This run uses the IHP SG13G2 PDK with a modified .lib file. The gates' delay, capacitance and power values were changed, so the results differ from those of the original IHP SG13G2. The other PDK files (.lef, .gds, wire RC) are unchanged.

$ cat config.mk
export PLATFORM = ihp-sg13g2
export DESIGN_NAME = keys_debouncer
export DESIGN_NICKNAME = d
export VERILOG_FILES = /design/src/rtl/board_pkg.sv /design/src/rtl/key_debounce_cell.sv /design/src/rtl/keys_debouncer.sv
export SDC_FILE = /design/constraint.sdc
export NUM_CORES = 1
export LEC_CHECK = 0
export BUFFER_PORTS_ARGS = -buffer_cell sg13g2_buf_2
export CORE_ASPECT_RATIO = 0.5
export CORE_MARGIN = 24
export CORE_UTILIZATION = 41
export CTS_CLUSTER_SIZE = 7
export DETAILED_ROUTE_END_ITERATION = 8
export GPL_TIMING_DRIVEN = 0
export LIB_FILES = /design/modified/sg13g2_stdcell_typ_1p20V_25C.lib
export RECOVER_POWER = 50
export SLEW_MARGIN = 20
export SYNTH_ARGS = -nofsm -noshare
export SYNTH_HDL_FRONTEND = slang
export SYNTH_SLANG_ARGS = --single-unit
$ cat constraint.sdc
create_clock -name clk_i -period 1.11 [get_ports clk_i]
set_input_delay 0.111 -clock clk_i [delete_from_list [all_inputs] [get_ports clk_i]]
set_output_delay 0.111 -clock clk_i [all_outputs]
set_load 0.05 [all_outputs]
$ cat src/rtl/board_pkg.sv
// Board-level constants shared by the input conditioning logic and game_top.
// Key debouncer timing defaults are derived from the 25.2 MHz pixel clock.
package board_pkg;

    localparam int KEYS_W            = 4;
    localparam int PIXEL_CLK_HZ      = 25_200_000;
    localparam int DEBOUNCE_MS       = 10;
    localparam int REPEAT_DELAY_MS   = 250;
    localparam int REPEAT_PERIOD_MS  = 100;

    localparam int DEBOUNCE_CYCLES_DEF = PIXEL_CLK_HZ / 1000 * DEBOUNCE_MS;
    localparam int REPEAT_DELAY_DEF    = PIXEL_CLK_HZ / 1000 * REPEAT_DELAY_MS;
    localparam int REPEAT_PERIOD_DEF   = PIXEL_CLK_HZ / 1000 * REPEAT_PERIOD_MS;

    typedef enum logic [1:0] {
        EDGE_NONE,
        EDGE_RISE,
        EDGE_FALL
    } key_edge_e;

    function automatic int max_int(input int a, input int b);
        return (a > b) ? a : b;
    endfunction

endpackage

$ cat src/rtl/key_debounce_cell.sv
// One key: 2-FF synchroniser, stability-counter debouncer and press/release strobes.
// Auto-repeat of the press strobe is built only when KEYS_AUTOREPEAT_EN is defined.
module key_debounce_cell
    import board_pkg::*;
#(
    parameter int DEBOUNCE_CYCLES = DEBOUNCE_CYCLES_DEF,
    parameter int REPEAT_DELAY    = REPEAT_DELAY_DEF,
    parameter int REPEAT_PERIOD   = REPEAT_PERIOD_DEF
) (
    input  logic clk_i,
    input  logic rst_n_i,
    input  logic key_i,
    output logic key_o,
    output logic pressed_o,
    output logic released_o
);

    localparam int CW = $clog2(DEBOUNCE_CYCLES + 1);

    if (DEBOUNCE_CYCLES < 1) begin : g_bad_debounce
        $error("key_debounce_cell: DEBOUNCE_CYCLES must be >= 1");
    end
    if (REPEAT_DELAY < 1 || REPEAT_PERIOD < 1) begin : g_bad_repeat
        $error("key_debounce_cell: REPEAT_DELAY and REPEAT_PERIOD must be >= 1");
    end

    logic          meta;
    logic          sync;
    logic          level;
    logic [CW-1:0] cnt;
    key_edge_e     stb;
    logic          accept;
    logic          rep_stb;

    assign accept = (sync != level) && (cnt == CW'(DEBOUNCE_CYCLES - 1));

    always_ff @(posedge clk_i or negedge rst_n_i) begin
        if (!rst_n_i) begin
            meta  <= 1'b0;
            sync  <= 1'b0;
            level <= 1'b0;
            cnt   <= '0;
            stb   <= EDGE_NONE;
        end else begin
            meta <= key_i;
            sync <= meta;
            stb  <= EDGE_NONE;
            if (sync == level) begin
                cnt <= '0;
            end else if (accept) begin
                level <= sync;
                cnt   <= '0;
                stb   <= sync ? EDGE_RISE : EDGE_FALL;
            end else begin
                cnt <= cnt + 1'b1;
            end
        end
    end

`ifdef KEYS_AUTOREPEAT_EN
    localparam int RW = $clog2(max_int(REPEAT_DELAY, REPEAT_PERIOD) + 1);

    logic [RW-1:0] rcnt;
    logic          rep_phase;

    // rcnt restarts after every strobe; rep_phase picks the initial delay or the period
    always_ff @(posedge clk_i or negedge rst_n_i) begin
        if (!rst_n_i) begin
            rcnt      <= '0;
            rep_phase <= 1'b0;
            rep_stb   <= 1'b0;
        end else begin
            rep_stb <= 1'b0;
            if (!level || accept) begin
                rcnt      <= '0;
                rep_phase <= 1'b0;
            end else if (!rep_phase && rcnt == RW'(REPEAT_DELAY - 1)) begin
                rcnt      <= '0;
                rep_phase <= 1'b1;
                rep_stb   <= 1'b1;
            end else if (rep_phase && rcnt == RW'(REPEAT_PERIOD - 1)) begin
                rcnt    <= '0;
                rep_stb <= 1'b1;
            end else if (rcnt != '1) begin
                rcnt <= rcnt + 1'b1;
            end
        end
    end
`else
    assign rep_stb = 1'b0;
`endif

    assign key_o      = level;
    assign pressed_o  = (stb == EDGE_RISE) || rep_stb;
    assign released_o = (stb == EDGE_FALL);

endmodule

$ cat src/rtl/keys_debouncer.sv
// Debounces KEYS_W raw push-buttons into levels plus press/release strobes.
// Define KEYS_AUTOREPEAT_EN to add auto-repeat press strobes while a key is held.
module keys_debouncer
    import board_pkg::*;
#(
    parameter int KEYS_W          = board_pkg::KEYS_W,
    parameter int DEBOUNCE_CYCLES = DEBOUNCE_CYCLES_DEF,
    parameter int REPEAT_DELAY    = REPEAT_DELAY_DEF,
    parameter int REPEAT_PERIOD   = REPEAT_PERIOD_DEF
) (
    input  logic              clk_i,
    input  logic              rst_n_i,
    input  logic [KEYS_W-1:0] keys_i,
    output logic [KEYS_W-1:0] keys_o,
    output logic [KEYS_W-1:0] pressed_o,
    output logic [KEYS_W-1:0] released_o
);

    for (genvar i = 0; i < KEYS_W; i++) begin : g_key
        key_debounce_cell #(
            .DEBOUNCE_CYCLES (DEBOUNCE_CYCLES),
            .REPEAT_DELAY    (REPEAT_DELAY),
            .REPEAT_PERIOD   (REPEAT_PERIOD)
        ) u_cell (
            .clk_i      (clk_i),
            .rst_n_i    (rst_n_i),
            .key_i      (keys_i[i]),
            .key_o      (keys_o[i]),
            .pressed_o  (pressed_o[i]),
            .released_o (released_o[i])
        );
    end

endmodule

$ cat ihp-sg13g2_excerpts/config.mk
# Excerpt of ihp-sg13g2/config.mk
# A value set with ?= is a default, which the design's own settings replace.
export DONT_USE_CELLS += \
sg13g2_lgcp_1 \
sg13g2_sighold \
sg13g2_slgcp_1 \
sg13g2_dfrbp_2
export MIN_ROUTING_LAYER    ?= Metal2
export MAX_ROUTING_LAYER    ?= Metal5
$ cat ihp-sg13g2_excerpts/tech.lef
# Excerpt of ihp-sg13g2/lef/sg13g2_tech.lef
LAYER Metal2
  TYPE ROUTING ;
  DIRECTION VERTICAL ;
  PITCH 0.48 ;
  WIDTH 0.20 ;
END Metal2
LAYER Metal3
  TYPE ROUTING ;
  DIRECTION HORIZONTAL ;
  PITCH 0.42 ;
  WIDTH 0.20 ;
END Metal3
LAYER Metal4
  TYPE ROUTING ;
  DIRECTION VERTICAL ;
  PITCH 0.48 ;
  WIDTH 0.20 ;
END Metal4
LAYER Metal5
  TYPE ROUTING ;
  DIRECTION HORIZONTAL ;
  PITCH 0.42 ;
  WIDTH 0.20 ;
END Metal5
# Excerpt of ihp-sg13g2/lef/sg13g2_stdcell.lef
SITE CoreSite
  CLASS CORE ;
  SIZE 0.48 BY 3.78 ;
END CoreSite
$ cat ihp-sg13g2_excerpts/setRC.tcl
# Excerpt of ihp-sg13g2/setRC.tcl
# Resistance in kohm and capacitance in pF, per um of wire. Final timing uses extracted values instead.
set_layer_rc -layer Metal2 -resistance 2.53519E-03 -capacitance 1.69121E-04
set_layer_rc -layer Metal3 -resistance 1.54329E-03 -capacitance 1.82832E-04
set_layer_rc -layer Metal4 -resistance 6.31424E-04 -capacitance 1.66454E-04
set_layer_rc -layer Metal5 -resistance 6.84051E-04 -capacitance 8.57431E-05
set_wire_rc -signal -resistance 2.07259E-03 -capacitance 1.73072E-04
set_wire_rc -clock -resistance 2.48603E-03 -capacitance 1.44812E-04
$ cat ihp-sg13g2_excerpts/modified/cells.lib
/* Modified .lib (not the original IHP SG13G2 values) */
/* An excerpt, not the whole library; the values are the modified ones that the flow read. It holds,
   for a selection of cell families, the type with the most total area after synthesis of run 1.
   Some cells of the worst setup path after layout of run 1 are included. Delay tables are given for
   some arcs of that path, cut to the rows and columns near its slews and loads. Further tables are
   examples, with their first few index points only. Other cells, attributes and tables are omitted.
   */
/* /design/modified/sg13g2_stdcell_typ_1p20V_25C.lib (modified) */
library (sg13g2_stdcell_typ_1p20V_25C) {
  delay_model : table_lookup;
  capacitive_load_unit (1,pf);
  leakage_power_unit : "1pW";
  time_unit : "1ns";
  voltage_unit : "1V";
  nom_voltage : 1.2;
  power_lut_template (POWER_7x7ds1) {
    variable_1 : input_transition_time;
    variable_2 : total_output_net_capacitance;
  }
  lu_table_template (TIMING_DELAY_7x7ds1) {
    variable_1 : input_net_transition;
    variable_2 : total_output_net_capacitance;
  }
  power_lut_template (passive_POWER_7x1ds1) {
    variable_1 : input_transition_time;
  }
  cell (sg13g2_a21oi_1) {
    area : 9.072;
    cell_leakage_power : 43.5013;
    pin (Y) {
      direction : "output";
      function : "!((A1*A2)+B1)";
      timing () {
        related_pin : "A1";
        timing_sense : negative_unate;
        timing_type : combinational;
        cell_rise (TIMING_DELAY_7x7ds1) {
          index_1 ("0.0186, 0.0966");
          index_2 ("0.001, 0.0234");
          values ( \
            "0.0431574, 0.164407", \
            "0.066836, 0.194269" \
          );
        }
      }
    }
    pin (A1) {
      direction : "input";
      capacitance : 0.00310434;
    }
    pin (A2) {
      direction : "input";
      capacitance : 0.00314097;
    }
    pin (B1) {
      direction : "input";
      capacitance : 0.00296464;
    }
  }
  cell (sg13g2_and4_1) {
    area : 14.5152;
    cell_leakage_power : 65.3209;
    pin (X) {
      direction : "output";
      function : "(A*B*C*D)";
    }
    pin (A) {
      direction : "input";
      capacitance : 0.00329398;
    }
    pin (B) {
      direction : "input";
      capacitance : 0.00346915;
    }
    pin (C) {
      direction : "input";
      capacitance : 0.00346275;
    }
    pin (D) {
      direction : "input";
      capacitance : 0.00347382;
    }
  }
  cell (sg13g2_and4_2) {
    area : 16.3296;
    pin (X) {
      direction : "output";
      function : "(A*B*C*D)";
      timing () {
        related_pin : "D";
        timing_sense : positive_unate;
        timing_type : combinational;
        cell_rise (TIMING_DELAY_7x7ds1) {
          index_1 ("0.0186, 0.0966");
          index_2 ("0.001, 0.0468, 0.078");
          values ( \
            "0.186469, 0.296305, 0.349031", \
            "0.218226, 0.328476, 0.38155" \
          );
        }
      }
    }
    pin (A) {
      direction : "input";
      capacitance : 0.0032994;
    }
    pin (B) {
      direction : "input";
      capacitance : 0.00346469;
    }
    pin (C) {
      direction : "input";
      capacitance : 0.00346164;
    }
    pin (D) {
      direction : "input";
      capacitance : 0.00347097;
    }
  }
  cell (sg13g2_buf_1) {
    area : 7.2576;
    cell_leakage_power : 88.2536;
    pin (X) {
      direction : "output";
      function : "A";
    }
    pin (A) {
      direction : "input";
      capacitance : 0.00301031;
    }
  }
  cell (sg13g2_buf_4) {
    area : 14.5152;
    pin (X) {
      direction : "output";
      function : "A";
      timing () {
        related_pin : "A";
        timing_sense : positive_unate;
        timing_type : combinational;
        cell_rise (TIMING_DELAY_7x7ds1) {
          index_1 ("0.0186, 0.0966, 0.174");
          index_2 ("0.001, 0.0936");
          values ( \
            "0.0666109, 0.137684", \
            "0.105808, 0.177993", \
            "0.133545, 0.208054" \
          );
        }
      }
    }
    pin (A) {
      direction : "input";
      capacitance : 0.00492386;
    }
  }
  cell (sg13g2_dfrbpq_1) {
    area : 48.9888;
    cell_leakage_power : 352.256;
    pin (Q) {
      direction : "output";
      function : "IQ";
    }
    pin (CLK) {
      direction : "input";
      capacitance : 0.00409913;
      internal_power () {
        rise_power (passive_POWER_7x1ds1) {
          index_1 ("0.0186, 0.0966");
          values ( \
            "0.00894791, 0.00863501" \
          );
        }
      }
    }
    pin (D) {
      direction : "input";
      capacitance : 0.00210104;
    }
    pin (RESET_B) {
      direction : "input";
      capacitance : 0.00752826;
    }
    ff (IQ,IQN) {
      clear : "RESET_B'";
      clocked_on : "CLK";
      next_state : "D";
    }
  }
  cell (sg13g2_dfrbpq_2) {
    area : 50.8032;
    pin (Q) {
      direction : "output";
      function : "IQ";
      timing () {
        related_pin : "CLK";
        timing_sense : non_unate;
        timing_type : rising_edge;
        cell_rise (TIMING_DELAY_7x7ds1) {
          index_1 ("0.0186, 0.0966");
          index_2 ("0.001, 0.0468, 0.078");
          values ( \
            "0.137333, 0.196181, 0.231899", \
            "0.168123, 0.226964, 0.262655" \
          );
        }
      }
    }
    pin (CLK) {
      direction : "input";
      capacitance : 0.00411301;
    }
    pin (D) {
      direction : "input";
      capacitance : 0.00210645;
    }
    pin (RESET_B) {
      direction : "input";
      capacitance : 0.00759347;
    }
    ff (IQ,IQN) {
      clear : "RESET_B'";
      clocked_on : "CLK";
      next_state : "D";
    }
  }
  cell (sg13g2_inv_1) {
    area : 5.4432;
    cell_leakage_power : 29.6115;
    pin (Y) {
      direction : "output";
      function : "!(A)";
      timing () {
        related_pin : "A";
        timing_sense : negative_unate;
        timing_type : combinational;
        cell_rise (TIMING_DELAY_7x7ds1) {
          index_1 ("0.0186, 0.0966");
          index_2 ("0.001, 0.0234");
          values ( \
            "0.0285849, 0.118007", \
            "0.0553684, 0.177057" \
          );
        }
      }
    }
    pin (A) {
      direction : "input";
      capacitance : 0.00318287;
    }
  }
  cell (sg13g2_mux2_1) {
    area : 18.144;
    cell_leakage_power : 157.657;
    pin (X) {
      direction : "output";
      function : "(!S*A0)+(S*A1)";
      timing () {
        related_pin : "A0";
        timing_sense : positive_unate;
        timing_type : combinational;
        cell_rise (TIMING_DELAY_7x7ds1) {
          index_1 ("0.0186, 0.0966");
          index_2 ("0.001, 0.0234");
          values ( \
            "0.06221, 0.117818", \
            "0.0901744, 0.146045" \
          );
        }
      }
    }
    pin (A0) {
      direction : "input";
      capacitance : 0.00383716;
    }
    pin (A1) {
      direction : "input";
      capacitance : 0.00398076;
    }
    pin (S) {
      direction : "input";
      capacitance : 0.00696943;
    }
  }
  cell (sg13g2_nand3_1) {
    area : 9.072;
    cell_leakage_power : 40.9769;
    pin (Y) {
      direction : "output";
      function : "!(A*B*C)";
    }
    pin (A) {
      direction : "input";
      capacitance : 0.00429086;
    }
    pin (B) {
      direction : "input";
      capacitance : 0.00448414;
    }
    pin (C) {
      direction : "input";
      capacitance : 0.00443896;
    }
  }
  cell (sg13g2_nand4_1) {
    area : 10.8864;
    pin (Y) {
      direction : "output";
      function : "!(A*B*C*D)";
      timing () {
        related_pin : "D";
        timing_sense : negative_unate;
        timing_type : combinational;
        cell_fall (TIMING_DELAY_7x7ds1) {
          index_1 ("0.0186, 0.0966");
          index_2 ("0.001, 0.0234");
          values ( \
            "0.0970589, 0.305241", \
            "0.127289, 0.339282" \
          );
        }
      }
    }
    pin (A) {
      direction : "input";
      capacitance : 0.00427783;
    }
    pin (B) {
      direction : "input";
      capacitance : 0.00448541;
    }
    pin (C) {
      direction : "input";
      capacitance : 0.00451331;
    }
    pin (D) {
      direction : "input";
      capacitance : 0.00446902;
    }
  }
  cell (sg13g2_nor2_1) {
    area : 7.2576;
    cell_leakage_power : 67.168;
    pin (Y) {
      direction : "output";
      function : "!(A+B)";
      timing () {
        related_pin : "A";
        timing_sense : negative_unate;
        timing_type : combinational;
        cell_fall (TIMING_DELAY_7x7ds1) {
          index_1 ("0.0186, 0.0966, 0.174");
          index_2 ("0.001, 0.0234");
          values ( \
            "0.020872, 0.0636274", \
            "0.0426925, 0.102295", \
            "0.0552057, 0.131675" \
          );
        }
      }
      internal_power () {
        related_pin : "B";
        rise_power (POWER_7x7ds1) {
          index_1 ("0.0186, 0.0966, 0.174");
          index_2 ("0.001, 0.0234, 0.039");
          values ( \
            "0.00255497, 0.00303285, 0.00303571", \
            "0.00245955, 0.00274313, 0.00278376", \
            "0.0026358, 0.00271783, 0.00273961" \
          );
        }
      }
    }
    pin (A) {
      direction : "input";
      capacitance : 0.00410492;
    }
    pin (B) {
      direction : "input";
      capacitance : 0.00394073;
    }
  }
  cell (sg13g2_o21ai_1) {
    area : 9.072;
    cell_leakage_power : 87.3816;
    pin (Y) {
      direction : "output";
      function : "!((A1+A2)*B1)";
      timing () {
        related_pin : "A2";
        timing_sense : negative_unate;
        timing_type : combinational;
        cell_rise (TIMING_DELAY_7x7ds1) {
          index_1 ("0.0186, 0.0966");
          index_2 ("0.001, 0.0234");
          values ( \
            "0.0538051, 0.199055", \
            "0.0808656, 0.231833" \
          );
        }
      }
    }
    pin (A1) {
      direction : "input";
      capacitance : 0.00350641;
    }
    pin (A2) {
      direction : "input";
      capacitance : 0.00347422;
    }
    pin (B1) {
      direction : "input";
      capacitance : 0.00333802;
    }
  }
  cell (sg13g2_or3_1) {
    area : 12.7008;
    cell_leakage_power : 74.373;
    pin (X) {
      direction : "output";
      function : "(A+B+C)";
      timing () {
        related_pin : "A";
        timing_sense : positive_unate;
        timing_type : combinational;
        cell_rise (TIMING_DELAY_7x7ds1) {
          index_1 ("0.0186, 0.0966, 0.174");
          index_2 ("0.001, 0.0234");
          values ( \
            "0.0619741, 0.126909", \
            "0.101224, 0.166538", \
            "0.127909, 0.194271" \
          );
        }
      }
    }
    pin (A) {
      direction : "input";
      capacitance : 0.00298336;
    }
    pin (B) {
      direction : "input";
      capacitance : 0.00290677;
    }
    pin (C) {
      direction : "input";
      capacitance : 0.00276354;
    }
  }
  cell (sg13g2_xnor2_1) {
    area : 14.5152;
    cell_leakage_power : 87.6452;
    pin (Y) {
      direction : "output";
      function : "!(A^B)";
      timing () {
        related_pin : "A";
        timing_sense : non_unate;
        timing_type : combinational;
        cell_rise (TIMING_DELAY_7x7ds1) {
          index_1 ("0.0186, 0.0966");
          index_2 ("0.001, 0.0234");
          values ( \
            "0.0435169, 0.149132", \
            "0.0655502, 0.174866" \
          );
        }
      }
      internal_power () {
        related_pin : "B";
        rise_power (POWER_7x7ds1) {
          index_1 ("0.0186, 0.0966");
          index_2 ("0.001, 0.0234, 0.039");
          values ( \
            "0.00970469, 0.00966435, 0.00944418", \
            "0.00929331, 0.00948565, 0.00943891" \
          );
        }
      }
    }
    pin (A) {
      direction : "input";
      capacitance : 0.00764563;
    }
    pin (B) {
      direction : "input";
      capacitance : 0.0069201;
    }
  }
}
(results with the modified .lib)
Word level (Yosys, flattened, before mapping)
Index checks and enable logic that the tools add are counted.

Add/sub/neg operators: 4. Equal/unequal tests: 20. Multiplexer cells: 20. Bitwise logic cells: 4. Reduce and logical (&&, ||, !) cells: 8.

Operators by type and width (count): $mux W18 (8); $add A18 B1 Y18 const B (4); $eq A18 B18 Y1 const B (4); $mux W2 (12); $eq A2 B1 Y1 const B (4); $eq A2 B2 Y1 const B (4); $reduce_and A2 Y1 (4); $eq A1 B1 Y1 (4); $logic_and A1 B1 Y1 (4); $ne A1 B1 Y1 (4); $not A1 Y1 (4).

Register bits: 92. Word-level logic and storage cells: 76.

Logic depth before layout (Yosys ltp)
Gate-level depths: netlist of run 1.

Word-level depth: 4. Depth in mapped cells: 6.

Modules after synthesis
From an unflattened synthesis of run 1, not the netlist that was laid out.

Cells, all modules: 412. Area total of the unflattened synthesis: 7889.0 um^2.

Modules (own cells, without submodules): key_debounce_cell (times used 4, cells each 103, area each 1972.3 um^2, seq. area each 1126.7 um^2).

Worst setup path before layout of run 1
OpenSTA, ideal clock, no wires.

Path type: register -> register. Start: register g_key[3].u_cell.cnt[0]. End: register g_key[3].u_cell.cnt[12]. Library setup time: 114 ps. Arrival: 1081 ps. Required time: 996 ps. Setup slack: -85 ps. Cell stages (with the launch flop): 5. Buffers on the path: 0. Clock period less this slack: 1195 ps. Cells stage by stage: dfrbpq_1 -> nand4_1 -> nor4_2 -> nand3b_1 -> a221oi_1.

Cells in the longest elaborated chain, start to end: 4.

RTL lines: from (decl) (line key_debounce_cell.sv:30) `logic [CW-1:0] cnt;`; from (signal assigned) (line key_debounce_cell.sv:55) `cnt <= cnt + 1'b1;`; parallel branches: the longest is 2 deep, another holds $add A18 B1 Y18; $mux W18 * (line key_debounce_cell.sv:50) `end else if (accept) begin`; $mux W18 * (line key_debounce_cell.sv:48) `if (sync == level) begin`.

Mark *: on every way between the ends. A chain may end at the register's enable or synchronous reset.

Final worst setup path of run 1
Start: register g_key[0].u_cell.cnt[3]. End: register g_key[0].u_cell.cnt[6].

Cells in the longest elaborated chain, start to end: 4.

RTL lines (line): from (decl) (key_debounce_cell.sv:30); from (signal assigned) (key_debounce_cell.sv:55); parallel branches: the longest is 2 deep, another holds $add A18 B1 Y18; $mux W18 * (key_debounce_cell.sv:50); $mux W18 * (key_debounce_cell.sv:48).

Marks and branches as above.

Use of the excerpt's cells after synthesis of run 1
Cells by type: dfrbpq_1 (count 92, total area 4507.0 um^2); xnor2_1 (count 41, total area 595.1 um^2); nor2_1 (count 69, total area 500.8 um^2); nand3_1 (count 26, total area 235.9 um^2); nand4_1 (count 21, total area 228.6 um^2); buf_1 (count 30, total area 217.7 um^2); and4_1 (count 9, total area 130.6 um^2); a21oi_1 (count 10, total area 90.7 um^2); o21ai_1 (count 10, total area 90.7 um^2); inv_1 (count 16, total area 87.1 um^2); or3_1 (count 6, total area 76.2 um^2); mux2_1 (count 4, total area 72.6 um^2); types not in the excerpt (14) (count 115, total area 1248.3 um^2); all cells (count 449, total area 8081.3 um^2).

Slew, load and delay along the final worst setup path of run 1
Loads are pin plus wire capacitance. Wire resistance can move a delay away from a plain table lookup.

Path type: register -> register. Launch clock arrival: 0.3139 ns.

Arcs: dfrbpq_2 (arc CLK -> Q, transitions rise -> rise, input wire delay 0.0000 ns, input transition 0.0297 ns, fanout 3, load 0.0206 pF, cell delay 0.1669 ns, output arrival 0.4807 ns); and4_2 (arc D -> X, transitions rise -> rise, input wire delay 0.0002 ns, input transition 0.0443 ns, fanout 2, load 0.0153 pF, cell delay 0.2312 ns, output arrival 0.7120 ns); nand4_1 (arc D -> Y, transitions rise -> fall, input wire delay 0.0003 ns, input transition 0.0708 ns, fanout 1, load 0.0056 pF, cell delay 0.1610 ns, output arrival 0.8733 ns); buf_2 (arc A -> X, transitions fall -> fall, input wire delay 0.0000 ns, input transition 0.1283 ns, fanout 2, load 0.0148 pF, cell delay 0.1187 ns, output arrival 0.9920 ns); o21ai_1 (arc A2 -> Y, transitions fall -> rise, input wire delay 0.0001 ns, input transition 0.0356 ns, fanout 1, load 0.0090 pF, cell delay 0.1118 ns, output arrival 1.1039 ns); buf_4 (arc A -> X, transitions rise -> rise, input wire delay 0.0001 ns, input transition 0.1276 ns, fanout 8, load 0.0436 pF, cell delay 0.1502 ns, output arrival 1.2542 ns); nor2_1 (arc A -> Y, transitions rise -> fall, input wire delay 0.0003 ns, input transition 0.0576 ns, fanout 1, load 0.0041 pF, cell delay 0.0389 ns, output arrival 1.2934 ns).

Arrival: 1.2935 ns. Required time: 1.3340 ns. Setup slack: 0.0405 ns.

(results with the modified .lib)
==> summary.md, run 1 <==
| Metric | Value |
|---|---|
| Status | `complete, but fails checks` |
| Failing checks | `max-fanout violations` |
| Crit end category | `flip-flop` |
| Worst Hold End | `g_key[1].u_cell.sync` |
| CTS Sinks | `92` |
| Hold_ws | `0.158 ns` |
| CP Launch Type | `flip-flop` |
| Cell Count, Final, Fillers Out | `562` |
| Largest net degree at the start of global routing | `17` |
| Hold Crit Class | `flip-flop to flip-flop` |
| Fmax | `935 MHz` |
| Port-buffer cells | `17` |
| Later-pin clock latency in the skew report | `0.32 ns` |
| Initial antenna violation count | `0` |
| Synth Area per Inst | `18.0 µm²` |
| Sequential share of the synthesized area | `55.8%` |
| CTS tree | `done` |
| Share of layout cells above drive strength 1 | `15.8%` |
| Max-fanout violation count | `1` |
| Reg2reg start | `g_key[0].u_cell.cnt[3]` |
| Final WL | `12.6 mm` |
| Core area | `0.0187 mm²` |
| Number of global-route vias before repair | `3,517` |
| RSZ-0062 raised after global routing | `true` |
| Commonest cells in the netlist | `dfrbpq_1 (92), nor2_1 (69), xnor2_1 (41)` |
| # H-tree levels | `4` |
| P&R area growth vs syn | `21.4%` |
| Hold Path Depth | `0` |
| WP data required | `1.33 ns` |
| Slew headroom | `87.5%` |
| Worst Tran Pin Value | `0.314 ns` |
| Die area | `0.0363 mm²` |
| Antenna viol nets, final | `0` |
| Grt ovf | `0` |
| Synth Register Bits | `92` |
| Placer congestion estimate | `0.466` |
| Arrival @ worst endpoint | `1.29 ns` |
| DRC | `0` |
| Yosys warning total | `1` |
| Post-synth top area cell | `dfrbpq_1` |
| Number of inserted diodes | `0` |
| Die Y | `147 µm` |
| Num CTS Buffers | `17` |
| Crit-path max FO | `8` |
| Root buffer cell | `buf_8` |
| Reg clk slew, reported paths | `0.03 ns` |
| DP Area | `0.00844 mm²` |
| Fin crit share | `96.4%` |
| Syn nets | `455` |
| R2R Setup Slk | `0.04 ns` |
| Final Cell Area | `0.00981 mm²` |
| Reg2reg path depth | `6` |
| Reg2reg end | `g_key[0].u_cell.cnt[6]` |
| First-pass GRT wire length | `20.7 mm` |
| Total track usage | `4.71%` |
| Hold path startpoint | `g_key[1].u_cell.meta` |
| Nets | `555` |
| Place WS | `-0.259 ns` |
| Die width | `247 µm` |
| Leak pwr | `404 nW` |
| Max-cap violations | `0` |
| Final HPWL DP | `8.21 mm` |
| Vias | `3,428` |
| Top post-synthesis cells by area | `dfrbpq_1 (56%), xnor2_1 (7.4%), nor2_1 (6.2%), xor2_1 (3.6%), nor4_1 (3.1%)` |
| Pwr Density | `809 mW/mm²` |
| # Taps | `0` |
| Dpl cells | `490` |
| 1st-pass router iterations | `5` |
| I/O pin total | `18` |
| DR iter-0 viols | `189` |
| CP Class | `flip-flop to flip-flop` |
| Skew final | `0.00477 ns` |
| Fin crit period | `1.07 ns` |
| Top-count cell post-synth | `dfrbpq_1` |
| Drt wl/cell | `22.3 µm` |
| Initial Util | `43.1%` |
| Yosys top cell area share | `55.8%` |
| Cells after Synth | `449` |
| Count of final setup violators | `0` |
| VDD IR-drop max | `10.0 mV` |
| Row count | `25` |
| Setup ws final | `0.0405 ns` |
| Cell variety after synth | `26` |
| Fin. max-slew vios | `0` |
| Synth Cell Area | `0.00808 mm²` |
| Final Hold Fails | `0` |
| Clock Tree Buf Depth | `2` |
| Most common flop cell mapped by yosys | `dfrbpq_1` |
| Vias/cell | `6.10` |
-- worst max-delay path, cell delays in order, from the launching register on --
cell,delay [ns]
dfrbpq_2,0.17
and4_2,0.23
nand4_1,0.16
buf_2,0.12
o21ai_1,0.11
buf_4,0.15
nor2_1,0.04
-- kinds of logic (layout without fill, tap and decap cells) --
| family | count (synthesis) | after routing | synth area share (%) |
|---|---|---|---|
| simple gates | 222 | 222 | 25.7 |
| flops | 92 | 92 | 55.8 |
| xor+xnor | 61 | 61 | 11.0 |
| buf+inv | 46 | 159 | 3.77 |
| compound gates | 24 | 24 | 2.92 |
| mux | 4 | 4 | 0.898 |
-- sequential cells by signal, indices dropped and copies added (netlist names) --
| register | count |
|---|---|
| g_key.u_cell.sync | 4 |
| g_key.u_cell.key_o | 4 |
| g_key.u_cell.stb | 8 |
| g_key.u_cell.cnt | 72 |
| g_key.u_cell.meta | 4 |
-- worst max-delay path by stage --
stage	startpoint	end	slack, ns	cells past startpoint
floorplan	g_key[3].u_cell.cnt[1]	g_key[3].u_cell.cnt[12]	-0.006	4
global placement	rst_n_i	g_key[3].u_cell.cnt[3]	-0.64	1
detailed placement	g_key[2].u_cell.cnt[0]	g_key[2].u_cell.cnt[17]	-0.26	6
CTS	g_key[1].u_cell.cnt[3]	g_key[1].u_cell.key_o	0.0007	8
global route	g_key[0].u_cell.cnt[3]	g_key[0].u_cell.cnt[6]	-0.02	6
finish	g_key[0].u_cell.cnt[3]	g_key[0].u_cell.cnt[6]	0.04	6
-- per-layer routing --
| layer | up-vias | wire [µm] | track usage (%) |
|---|---|---|---|
| Metal2 | 1548 | 7070 | 12.0 |
| Metal3 | 57 | 5320 | 7.39 |
| Metal5 | - | 1 | 0 |
| Metal1 | 1821 | - | - |
| Metal4 | 2 | 161 | 0 |
-- area by class of cell --
type / instances / area, µm²
buffer: 26 / 209
clock buffer: 32 / 887
fill: 1033 / 8930
inverter: 16 / 88.9
multi-input combinational: 311 / 3350
sequential: 92 / 4550
timing repair buffer: 85 / 733
-- cells in the final DEF, fill, tap and decap left out, types with 2 or more instances in the layout --
master / netlist / final
or4_1: 5 / 5
buf_8: 0 / 3
nor3_2: 0 / 2
buf_1: 30 / 88
nor4_1: 23 / 20
or3_1: 6 / 6
dlygate4sd3_1: 0 / 4
nor2_2: 0 / 3
nor4_2: 2 / 5
dfrbpq_1: 92 / 71
mux2_1: 4 / 4
nand2b_1: 2 / 2
xnor2_1: 41 / 41
and4_2: 0 / 3
and3_1: 2 / 2
xor2_1: 20 / 20
or2_1: 4 / 4
buf_2: 0 / 25
buf_4: 0 / 7
dfrbpq_2: 0 / 21
nand3b_1: 2 / 2
nor2b_1: 13 / 13
and2_1: 6 / 6
a221oi_1: 2 / 2
nand2_2: 0 / 2
and4_1: 9 / 6
nand3_1: 26 / 26
a21o_1: 2 / 2
inv_1: 16 / 15
nor3_1: 15 / 13
nor2_1: 69 / 66
a21oi_1: 10 / 9
nand2_1: 17 / 15
buf_16: 0 / 16
o21ai_1: 10 / 10
nand4_1: 21 / 21
-- repair_timing --
action | in CTS | in global routing
setup buffers | 23 | 20
endpoints found under the setup margin | 47 | 52
resized for setup | 19 | 27
hold buffers | 4 | 0
pin swaps | 18 | 20
hold endpoints to repair | 4 | 0
-- stage by stage --
stage / power, mW / util [%] / setup TNS (ns)
global route: 8.15 / 52.4 / -0.112
CTS: 7.97 / 51.4 / 0
detailed placement: 3.91 / 45.0 / -7.24
finish: 7.93 / 52.4 / 0
global placement: 3.89 / 44.1 / -59.55
floorplan: 3.80 / - / -0.00694
-- power breakdown --
part           total, mW  internal (mW)  switching, mW
registers           3.71           3.68         0.0315
clock network       4.02           2.68           1.34
logic              0.203         0.0692          0.134
total               7.93           6.42           1.51
No activity file was read; power rests on OpenSTA's default activity.
==> run 2, diff against run 1 <==
--- a/config.mk
+++ b/config.mk
@@ -5,6 +5,7 @@
 export SDC_FILE = /design/constraint.sdc
 export NUM_CORES = 1
 export LEC_CHECK = 0
+export ABC_AREA = 1
 export BUFFER_PORTS_ARGS = -buffer_cell sg13g2_buf_2
 export CORE_ASPECT_RATIO = 0.5
 export CORE_MARGIN = 24
(results with the modified .lib)
==> run 2 against run 1 <==
Fmax down 29%. Critical path depth up 7. Total power down 0.42%. Wire length down 0.10%. Global-route usage up 0.46 points. The run ends with max-fanout violations, negative setup slack unresolved. Largest cell class unchanged. Critical path type unchanged. Critical endpoint is now g_key[3].u_cell.cnt[15].
==> summary.md, run 2 <==
| Metric | Value |
|---|---|
| WP data required | `1.32 ns (was 1.33 ns)` |
| Initial antenna violation count | `0 (unchanged)` |
| Number of global-route vias before repair | `3,607 (was 3,517)` |
| Die width | `239 µm (was 247 µm)` |
| Antenna viol nets, final | `0 (unchanged)` |
| Die area | `0.0343 mm² (was 0.0363 mm²)` |
| Cells after Synth | `444 (was 449)` |
| Core area | `0.0173 mm² (was 0.0187 mm²)` |
| Port-buffer cells | `17 (unchanged)` |
| Reg clk slew, reported paths | `0.03 ns (about the same)` |
| Yosys top cell area share | `60.3% (was 55.8%)` |
| Status | `complete, but fails checks (unchanged)` |
| Skew final | `0.00444 ns (was 0.00477 ns)` |
| Setup ws final | `-0.404 ns (was 0.0405 ns)` |
| Top flop regs | `g_key.u_cell.cnt (72), g_key.u_cell.stb (8) (unchanged)` |
| Reg2reg end | `g_key[3].u_cell.cnt[15] (was g_key[0].u_cell.cnt[6])` |
| Largest net degree at the start of global routing | `17 (unchanged)` |
| P&R area growth vs syn | `33.5% (was 21.4%)` |
| First-pass GRT wire length | `20.9 mm (was 20.7 mm)` |
| Yosys warning total | `1 (unchanged)` |
| CTS Sinks | `92 (unchanged)` |
| Num CTS Buffers | `17 (unchanged)` |
| CP Class | `flip-flop to flip-flop (unchanged)` |
| DP Area | `0.00778 mm² (was 0.00844 mm²)` |
| Largest register FFs | `72 (unchanged)` |
| Hold_ws | `0.159 ns (was 0.158 ns)` |
| Crit-path max FO | `4 (was 8)` |
| Dpl cells | `478 (was 490)` |
| Clock Tree Buf Depth | `2 (unchanged)` |
| Post-synth top area cell | `dfrbpq_1 (unchanged)` |
| Slew headroom | `88.2% (was 87.5%)` |
| Initial Util | `43.3% (was 43.1%)` |
| Top reg by flops | `g_key.u_cell.cnt (unchanged)` |
| Number of inserted diodes | `0 (unchanged)` |
| Place WS | `-0.526 ns (was -0.259 ns)` |
| Final WL | `12.5 mm (was 12.6 mm)` |
| Reg2reg start | `g_key[3].u_cell.cnt[1] (was g_key[0].u_cell.cnt[3])` |
| Final Hold Fails | `0 (unchanged)` |
| # Taps | `0 (unchanged)` |
| Die Y | `144 µm (was 147 µm)` |
| Most common flop cell mapped by yosys | `dfrbpq_1 (unchanged)` |
| Row count | `24 (was 25)` |
| Fin crit period | `1.51 ns (was 1.07 ns)` |
| Max-cap violations | `0 (unchanged)` |
| Hold path startpoint | `g_key[1].u_cell.meta (unchanged)` |
| Pwr Density | `791 mW/mm² (was 809 mW/mm²)` |
| Sequential share of the synthesized area | `60.3% (was 55.8%)` |
| Final Cell Area | `0.00998 mm² (was 0.00981 mm²)` |
| Grt ovf | `0 (unchanged)` |
| I/O pin total | `18 (unchanged)` |
| Synth Cell Area | `0.00748 mm² (was 0.00808 mm²)` |
| Most common cell after layout, fill and taps aside | `buf_1 (unchanged)` |
| Crit end category | `flip-flop (unchanged)` |
| Commonest cells in the netlist | `nor2_1 (95), dfrbpq_1 (92), inv_1 (68) (was dfrbpq_1 (92), nor2_1 (69), xnor2_1 (41))` |
| Hold Path Depth | `0 (unchanged)` |
| Leak pwr | `349 nW (was 404 nW)` |
| CP Launch Type | `flip-flop (unchanged)` |
| Fin crit share | `136% (was 96.4%)` |
| Max-fanout violation count | `1 (unchanged)` |
| Worst Hold End | `g_key[1].u_cell.sync (unchanged)` |
| RSZ-0062 raised after global routing | `true (unchanged)` |
| CTS tree | `done (unchanged)` |
| Failing checks | `max-fanout violations, negative setup slack (was max-fanout violations)` |
| Later-pin clock latency in the skew report | `0.32 ns (about the same)` |
| Share of layout cells above drive strength 1 | `33.2% (was 15.8%)` |
| DRC | `0 (unchanged)` |
| Synth Area per Inst | `16.8 µm² (was 18.0 µm²)` |
| Cell variety after synth | `24 (was 26)` |
| Count of final setup violators | `35 (was 0)` |
| VDD IR-drop max | `9.29 mV (was 10.0 mV)` |
| Top-count cell post-synth | `nor2_1 (was dfrbpq_1)` |
| Fin. max-slew vios | `0 (unchanged)` |
| Final HPWL DP | `7.32 mm (was 8.21 mm)` |
| Reg2reg path depth | `13 (was 6)` |
| Drt wl/cell | `20.4 µm (was 22.3 µm)` |
| Root buffer cell | `buf_8 (unchanged)` |
| 1st-pass router iterations | `4 (was 5)` |
| Syn nets | `450 (was 455)` |
| Arrival @ worst endpoint | `1.73 ns (was 1.29 ns)` |
| Total track usage | `5.17% (was 4.71%)` |
| Fmax | `660 MHz (was 935 MHz)` |
| DR iter-0 viols | `186 (was 189)` |
| # H-tree levels | `4 (unchanged)` |
| R2R Setup Slk | `-0.40 ns (was 0.04 ns)` |
| Cell Count, Final, Fillers Out | `614 (was 562)` |
| Synth Register Bits | `92 (unchanged)` |
| Most frequent cells in the layout | `buf_1 (121), dfrbpq_1 (76), nor2_1 (65), inv_1 (41), nor3_1 (37) (was buf_1 (88), dfrbpq_1 (71), nor2_1 (66), xnor2_1 (41), nand3_1 (26))` |
| Hold Crit Class | `flip-flop to flip-flop (unchanged)` |
| Vias | `3,396 (was 3,428)` |
| Worst Tran Pin Value | `0.295 ns (was 0.314 ns)` |
| Nets | `608 (was 555)` |
| Top post-synthesis cells by area | `dfrbpq_1 (60%), nor2_1 (9.2%), nor3_1 (6.2%), inv_1 (4.9%), o21ai_1 (2.5%) (was dfrbpq_1 (56%), xnor2_1 (7.4%), nor2_1 (6.2%), xor2_1 (3.6%), nor4_1 (3.1%))` |
| Placer congestion estimate | `0.465 (was 0.466)` |
| Vias/cell | `5.53 (was 6.10)` |
run 2: cell count changes after synthesis, moves of 14 or more:
cell,previous run,this run
buf_1,30,12
inv_1,16,68
nand2_2,0,15
nand3_1,26,5
nand4_1,21,4
nor2_1,69,95
nor3_1,15,51
nor4_1,23,9
xnor2_1,41,3
xor2_1,20,4
run 2: stage by stage:
stage	util, %	total power, mW	TNS [ns]
floorplan	-	3.78	-6.15
detailed placement	45.0	3.87	-12.82
global route	57.8	8.12	-13.87
global placement	44.3	3.86	-65.01
finish	57.8	7.90	-9.01
CTS	56.5	7.94	-13.93
run 2: power by group:
group | switching, mW | internal, mW
clock network | 1.33 | 2.67
registers | 0.0227 | 3.67
logic | 0.142 | 0.0683
total | 1.49 | 6.40
run 2: routing by layer:
metal | track usage (%) | vias to the layer above | wire (µm)
Metal1 | - | 1817 | -
Metal2 | 13.8 | 1518 | 7100
Metal3 | 7.61 | 61 | 5090
Metal4 | 0.159 | 0 | 344
Metal5 | 0 | - | 0
run 2: cell type report:
| type | instances | area [µm²] |
|---|---|---|
| inverters | 73 | 543 |
| multi-input cells | 267 | 2790 |
| flip-flops and latches | 92 | 4540 |
| plain buffers | 12 | 87.1 |
| clock buffers | 31 | 880 |
| fillers | 891 | 7300 |
| repair buffers | 139 | 1150 |
run 2: cell families after synthesis:
kind of cell	count (synthesis)	share of synthesized area (%)
AO/OA/AOI/OAI	28	3.44
XOR/XNOR	7	1.36
buffers and inverters	85	6.60
flip-flops	92	60.3
AND/OR/NAND/NOR	232	28.3
run 2: how the worst max path moves through the flow:
stage / from / endpoint / slack (ns) / cells after the start
after global placement: rst_n_i / g_key[0].u_cell.cnt[10] / -0.60 / 1
after CTS: g_key[1].u_cell.cnt[0] / g_key[1].u_cell.cnt[15] / -0.41 / 12
after detailed placement: g_key[1].u_cell.cnt[2] / g_key[1].u_cell.cnt[16] / -0.53 / 12
after floorplan: g_key[1].u_cell.cnt[2] / g_key[1].u_cell.cnt[16] / -0.33 / 12
after global routing: g_key[0].u_cell.cnt[1] / g_key[0].u_cell.cnt[14] / -0.50 / 10
final: g_key[3].u_cell.cnt[1] / g_key[3].u_cell.cnt[15] / -0.40 / 13
run 2: critical path, cell delays in order, from the launching register on:
cell and delay (ns):
dfrbpq_2 0.17, inv_4 0.04, nor3_2 0.11, nand2_2 0.10, nor2b_2 0.07, nand2_2 0.08, nor2b_2 0.08, nand2_2 0.09
nor3_2 0.10, nand2_2 0.16, nor3_2 0.16, nor2b_2 0.14, nor2_2 0.04, nor3_2 0.07
run 2: repair_timing:
action / 4_1_cts / 5_1_grt
endpoints found under the hold margin: 4 / 0
setup endpoints to repair: 46 / 71
setup buffers: 125 / 45
gates resized for setup: 58 / 89
pin swaps: 49 / 69
hold buffers: 4 / 0
